<file path="src/rtl/store_queue.sv">
// Speculative store queue: in-order enqueue, commit and flush of speculative
// entries, in-order drain of committed entries to the data cache, and
// byte-wise store-to-load forwarding.
module store_queue #(
    parameter int unsigned DEPTH  = 8,
    parameter int unsigned ADDR_W = 32
) (
    input  logic                     clk,
    input  logic                     reset,
    input  logic                     flush,

    input  logic                     st_valid,
    output logic                     st_ready,
    input  logic [ADDR_W-1:0]        st_addr,
    input  logic [3:0]               st_wstrb,
    input  logic [31:0]              st_wdata,

    input  logic                     commit_valid,
    output logic                     commit_ready,

    input  logic                     ld_valid,
    input  logic [ADDR_W-1:0]        ld_addr,
    output logic [3:0]               ld_hit_mask,
    output logic [31:0]              ld_data,

    output logic                     dcache_req,
    output logic                     dcache_wr,
    output logic [3:0]               dcache_wstrb,
    output logic [ADDR_W-1:0]        dcache_addr,
    output logic [31:0]              dcache_wdata,
    input  logic                     dcache_addr_ok,
    input  logic                     dcache_data_ok,

    output logic [$clog2(DEPTH):0]   count,
    output logic                     empty
);

    localparam int unsigned IW = $clog2(DEPTH);
    localparam int unsigned PW = IW + 1;

    typedef struct packed {
        logic [ADDR_W-1:0] addr;
        logic [3:0]        wstrb;
        logic [31:0]       wdata;
    } entry_t;

    typedef enum logic [1:0] {
        S_IDLE,
        S_ADDR,
        S_DATA
    } state_t;

    entry_t          mem [DEPTH];
    logic [PW-1:0]   head_q, cmt_q, tail_q;
    logic [PW-1:0]   head_d, cmt_d, tail_d;
    logic [PW-1:0]   count_c;
    state_t          state_q, state_d;
    logic            enq;
    logic            cmt_fire;
    logic            pop;
    entry_t          head_e;
    logic            unused_ld_lsb;

    assign unused_ld_lsb = ^ld_addr[1:0];

    // Occupancy and handshake status, all derived from registered pointers
    assign count_c      = tail_q - head_q;
    assign count        = count_c;
    assign empty        = (count_c == '0);
    assign st_ready     = (count_c < PW'(DEPTH));
    assign commit_ready = (cmt_q != tail_q);

    // Pointer next-state: a same-cycle commit is honoured before flush trims tail
    always_comb begin
        enq      = st_valid && st_ready && !flush;
        cmt_fire = commit_valid && commit_ready;
        cmt_d    = cmt_q + PW'(cmt_fire);
        tail_d   = flush ? cmt_d : (tail_q + PW'(enq));
        head_d   = head_q + PW'(pop);
    end

    // Drain FSM next-state and dcache control
    always_comb begin
        state_d    = state_q;
        pop        = 1'b0;
        dcache_req = 1'b0;
        dcache_wr  = 1'b0;
        case (state_q)
            S_IDLE: begin
                if (head_q != cmt_q) state_d = S_ADDR;
            end
            S_ADDR: begin
                dcache_req = 1'b1;
                dcache_wr  = 1'b1;
                if (dcache_addr_ok) state_d = S_DATA;
            end
            S_DATA: begin
                if (dcache_data_ok) begin
                    state_d = S_IDLE;
                    pop     = 1'b1;
                end
            end
            default: state_d = S_IDLE;
        endcase
    end

    // Pointer and FSM state registers
    always_ff @(posedge clk or posedge reset) begin
        if (reset) begin
            head_q  <= '0;
            cmt_q   <= '0;
            tail_q  <= '0;
            state_q <= S_IDLE;
        end else begin
            head_q  <= head_d;
            cmt_q   <= cmt_d;
            tail_q  <= tail_d;
            state_q <= state_d;
        end
    end

    // Entry storage; occupancy is tracked by the pointers so no reset is needed
    always_ff @(posedge clk) begin
        if (enq) begin
            mem[tail_q[IW-1:0]] <= entry_t'({st_addr, st_wstrb, st_wdata});
        end
    end

    // Head entry is presented only while the address phase is active
    assign head_e       = mem[head_q[IW-1:0]];
    assign dcache_addr  = dcache_req ? head_e.addr  : '0;
    assign dcache_wstrb = dcache_req ? head_e.wstrb : '0;
    assign dcache_wdata = dcache_req ? head_e.wdata : '0;

    // Forwarding: walk oldest to youngest so the youngest matching byte wins
    always_comb begin
        entry_t e;
        ld_hit_mask = '0;
        ld_data     = '0;
        e           = '0;
        if (ld_valid) begin
            for (int unsigned k = 0; k < DEPTH; k++) begin
                e = mem[IW'(head_q[IW-1:0] + IW'(k))];
                if ((PW'(k) < count_c) && (e.addr[ADDR_W-1:2] == ld_addr[ADDR_W-1:2])) begin
                    for (int unsigned b = 0; b < 4; b++) begin
                        if (e.wstrb[b]) begin
                            ld_hit_mask[b]   = 1'b1;
                            ld_data[8*b +: 8] = e.wdata[8*b +: 8];
                        end
                    end
                end
            end
        end
    end

endmodule

</file>
<file path="config.mk">
export PLATFORM = asap7
export DESIGN_NAME = store_queue
export DESIGN_NICKNAME = d
export VERILOG_FILES = /design/src/rtl/store_queue.sv
export SDC_FILE = /design/constraint.sdc
export NUM_CORES = 2
export LEC_CHECK = 0
export BUFFER_PORTS_ARGS = -buffer_cell BUFx2_ASAP7_75t_R
export CAP_MARGIN = 20
export CORE_UTILIZATION = 65
export CORNER = WC
export CTS_CLUSTER_SIZE = 8
export DETAILED_ROUTE_END_ITERATION = 8
export HOLD_SLACK_MARGIN = 2.0
export PLACE_DENSITY = 0.91
export SYNTH_ARGS = -nofsm -noshare
export SYNTH_HDL_FRONTEND = slang
export SYNTH_SLANG_ARGS = --single-unit
</file>
<file path="constraint.sdc">
# times in ps, capacitances in fF
create_clock -name clk -period 3980 [get_ports clk]
set_input_delay 796 -clock clk [delete_from_list [all_inputs] [get_ports clk]]
set_output_delay 796 -clock clk [all_outputs]
set_load 10 [all_outputs]
</file>
==> impl_metrics.toml <==
[outcome]
outcome = "complete, but fails checks"
violations = "max-slew violations"

[floorplanning]
dieHeight_um = 36.7
rows = 128
die_area_sq_um = 1340
ios = 221
core_sq_um = 1200
initial_core_util_pct = 65.3
die_w_um = 36.7

[routing]
wl_m4_um = 5340
wl_m3_um = 10200
postRouteAntennaNets = 0
dr.first_iter.drc_count = 2344
top_layer = "M7"
wl_um = 23100
m2_length_um = 5990
vias = 67879
routedWlPerCell_um = 3.26
first_pass_iters = 5
viasPerCell = 9.58
drc = 0

[clock_network]
cts_setup_buffers = 0
cts_tree = "built"
clock-sinks = 558
clk_pin_slew_ps = 16
cts_buffers = 79
clock_path_buffers = 3
ctsResizeCount = 0
cts_max_level = 3
hold_buffers = 0
clock_latency_ps = 156
ctsRootBufferMaster = "BUFx8"

[sta]
tightest_slew_ps = 324
worst_slack_ps = 1421
setup_viol = 0
fmax_mhz = 391
final_period_minus_worst_setup_slack_ps = 2559
slew_violations = 20
finalHoldViolCount = 0
finClkSkew_ps = 16.3
rsz0062_at_grt = "false"
post-route-period-util_pct = 64.3
fin_tns_setup_ps = 0
relSlewSlack_pct = -1.12

[hold_path]
hp-class = "flop to flop"
min_from = "mem[5][29]$_DFFE_PP_"
whs_path_depth = 2
min_to = "mem[5][29]$_DFFE_PP_"

[grt]
overflow = 0
track_usage_pct = 19.6
grt_pass1_wl_um = 33000
grt_max_degree = 121
grt_pass1_vias = 58460

[cells_and_area]
instances_no_fill = 7089
nFillCells = 5777
design_area_sq_um = 792
finalNetCount = 6869
drive_gt1_share_pct = 33.8
synthToLayoutAreaGrowth_pct = 1.37
multi_input_area_sq_um = 548
num_antenna_cells = 0
regArea_sq_um = 164

[yosys]
synth_area_sq_um = 781
yosysWarnings = 1
syn_inst = 7011
ys_async_sr_fraction_pct = 2.51
synth_largest_area_cell = "DFFHQNx1"
yosysTopAreaCellShare_pct = 20.3
yosysUniqueCellTypes = 50
ys.flop_type = "DFFHQNx1"
synth_seq_area_share_pct = 21.0
syn_area_per_cell_sq_um = 0.111
synth_seq_cells = 558
ys_top_cells_by_area = "DFFHQNx1 20%, AO21x1 11%, OA21x2 8.4%, NOR2x1 7.5%, NAND2x1 7.4%"

[critical_path]
path_cells = "BUFx6f > BUFx5 > BUFx5 > NAND2x1 > OA211x2 > OR4x1 > AND4x1 > OR5x1 > OR4x1 > NOR3x1 > BUFx2 > NAND2x1 > AO221x1 > AO221x1 > AO32x1 > BUFx2"
regToRegSetupSlack_ps = 2544
crit_path_end_kind = "output pin"
slowest_delay_ps = 184
slowest_stage = "DFFASRHQNx1"
crit_type = "flop to output pin"
cp_max_fo = 97
r2r-start = "head_q[0]$_DFF_PP0_"
worstRegToRegCells = 17
arrival_ps = 1763
critPathRequiredTime_ps = 3184
reg2reg_to = "mem[5][5]$_DFFE_PP_"
crit_buf_inv = 5
crit_family = "buffers and inverters"
start_kind = "flop"

[placement]
place_inst = 6999
post-place-ws_ps = 1488
portBuffers = 218
gp_congestion = 0.751
placed_area_sq_um = 765
place_hpwl_um = 16000

[flow_run]
cap_violations = 0
==> cell usage in the layout, fill, tap and decap left out, types with 196 or more instances in the layout <==
master / Yosys / routed
OA21x2: 640 / 640
AND2x2: 508 / 508
OA211x2: 408 / 408
BUFx2: 536 / 241
NOR2x1: 668 / 668
NAND2x1: 658 / 658
INVx1: 391 / 390
OR3x1: 196 / 196
DFFHQNx1: 544 / 544
AO21x1: 987 / 987
==> synth_stat cells, types with 116 or more instances <==
cell,n
AO21x1,987
NOR2x1,668
NAND2x1,658
OA21x2,640
DFFHQNx1,544
BUFx2,536
AND2x2,508
OA211x2,408
INVx1,391
OR3x1,196
AOI21x1,162
OR2x2,123
AND4x1,118
AO221x1,116
==> registers in the layout (all words and copies together), names as in the netlist <==
name     count
mem        544
state_q      2
cmt_q        4
head_q       4
tail_q       4
==> layer usage <==
layer  track usage, %  up-vias
M7              0.492        -
M2               40.3    34775
M5               6.74      144
M6              0.857       24
M3               37.0     7479
M4               11.6     1281
M1                  -    24176
==> worst max path at each step <==
| stage | start | to | slack [ps] | cells after the start |
|---|---|---|---|---|
| after floorplan | head_q[0]$_DFF_PP0_ | ld_data[13] | 1534 | 27 |
| after global placement | ld_addr[17] | ld_data[8] | 1487 | 13 |
| after detailed placement | ld_addr[17] | ld_data[8] | 1488 | 13 |
| after CTS | ld_addr[17] | ld_data[8] | 1485 | 13 |
| after global routing | head_q[1]$_DFF_PP0_ | ld_data[8] | 1423 | 16 |
| final | head_q[1]$_DFF_PP0_ | ld_data[9] | 1421 | 16 |
==> logic make-up after synthesis <==
group | Yosys count | share of synthesized area (%)
buf+inv | 1050 | 8.80
flops | 558 | 21.0
xor+xnor | 94 | 1.93
fa+ha+maj | 2 | 0.0523
compound gates | 2746 | 38.6
other cells | 1 | 0.00560
simple gates | 2560 | 29.7
==> cell type report <==
cell class                      instances  share of cell area (%)
Inverter                              394                    2.23
Multi-Input combinational cell       5402                    69.3
Tie cell                               14                  0.0773
Clock buffer                           86                    3.20
Clock inverter                          4                   0.199
Sequential cell                       558                    20.7
Timing Repair Buffer                  310                    3.15
Tap cell                              321                    1.18
==> stage by stage <==
step / util [%] / hold WS [ps]
floorplan: - / 102
global placement: 63.9 / 105
detailed placement: 63.9 / 106
CTS: 66.2 / 107
global route: 66.2 / 109
finish: 66.2 / 107
==> worst register-to-register path: cells and delay by family (launching register included) <==
kind	cells	stage delay (ps)
fa+ha+maj	2	72
xor+xnor	2	128
buf+inv	7	608
flops	1	171
compound gates	1	41
simple gates	5	396
Power is left out: the tool's default activity adds up to more than one toggle a clock period on the data nets, which glitch-free logic cannot reach.
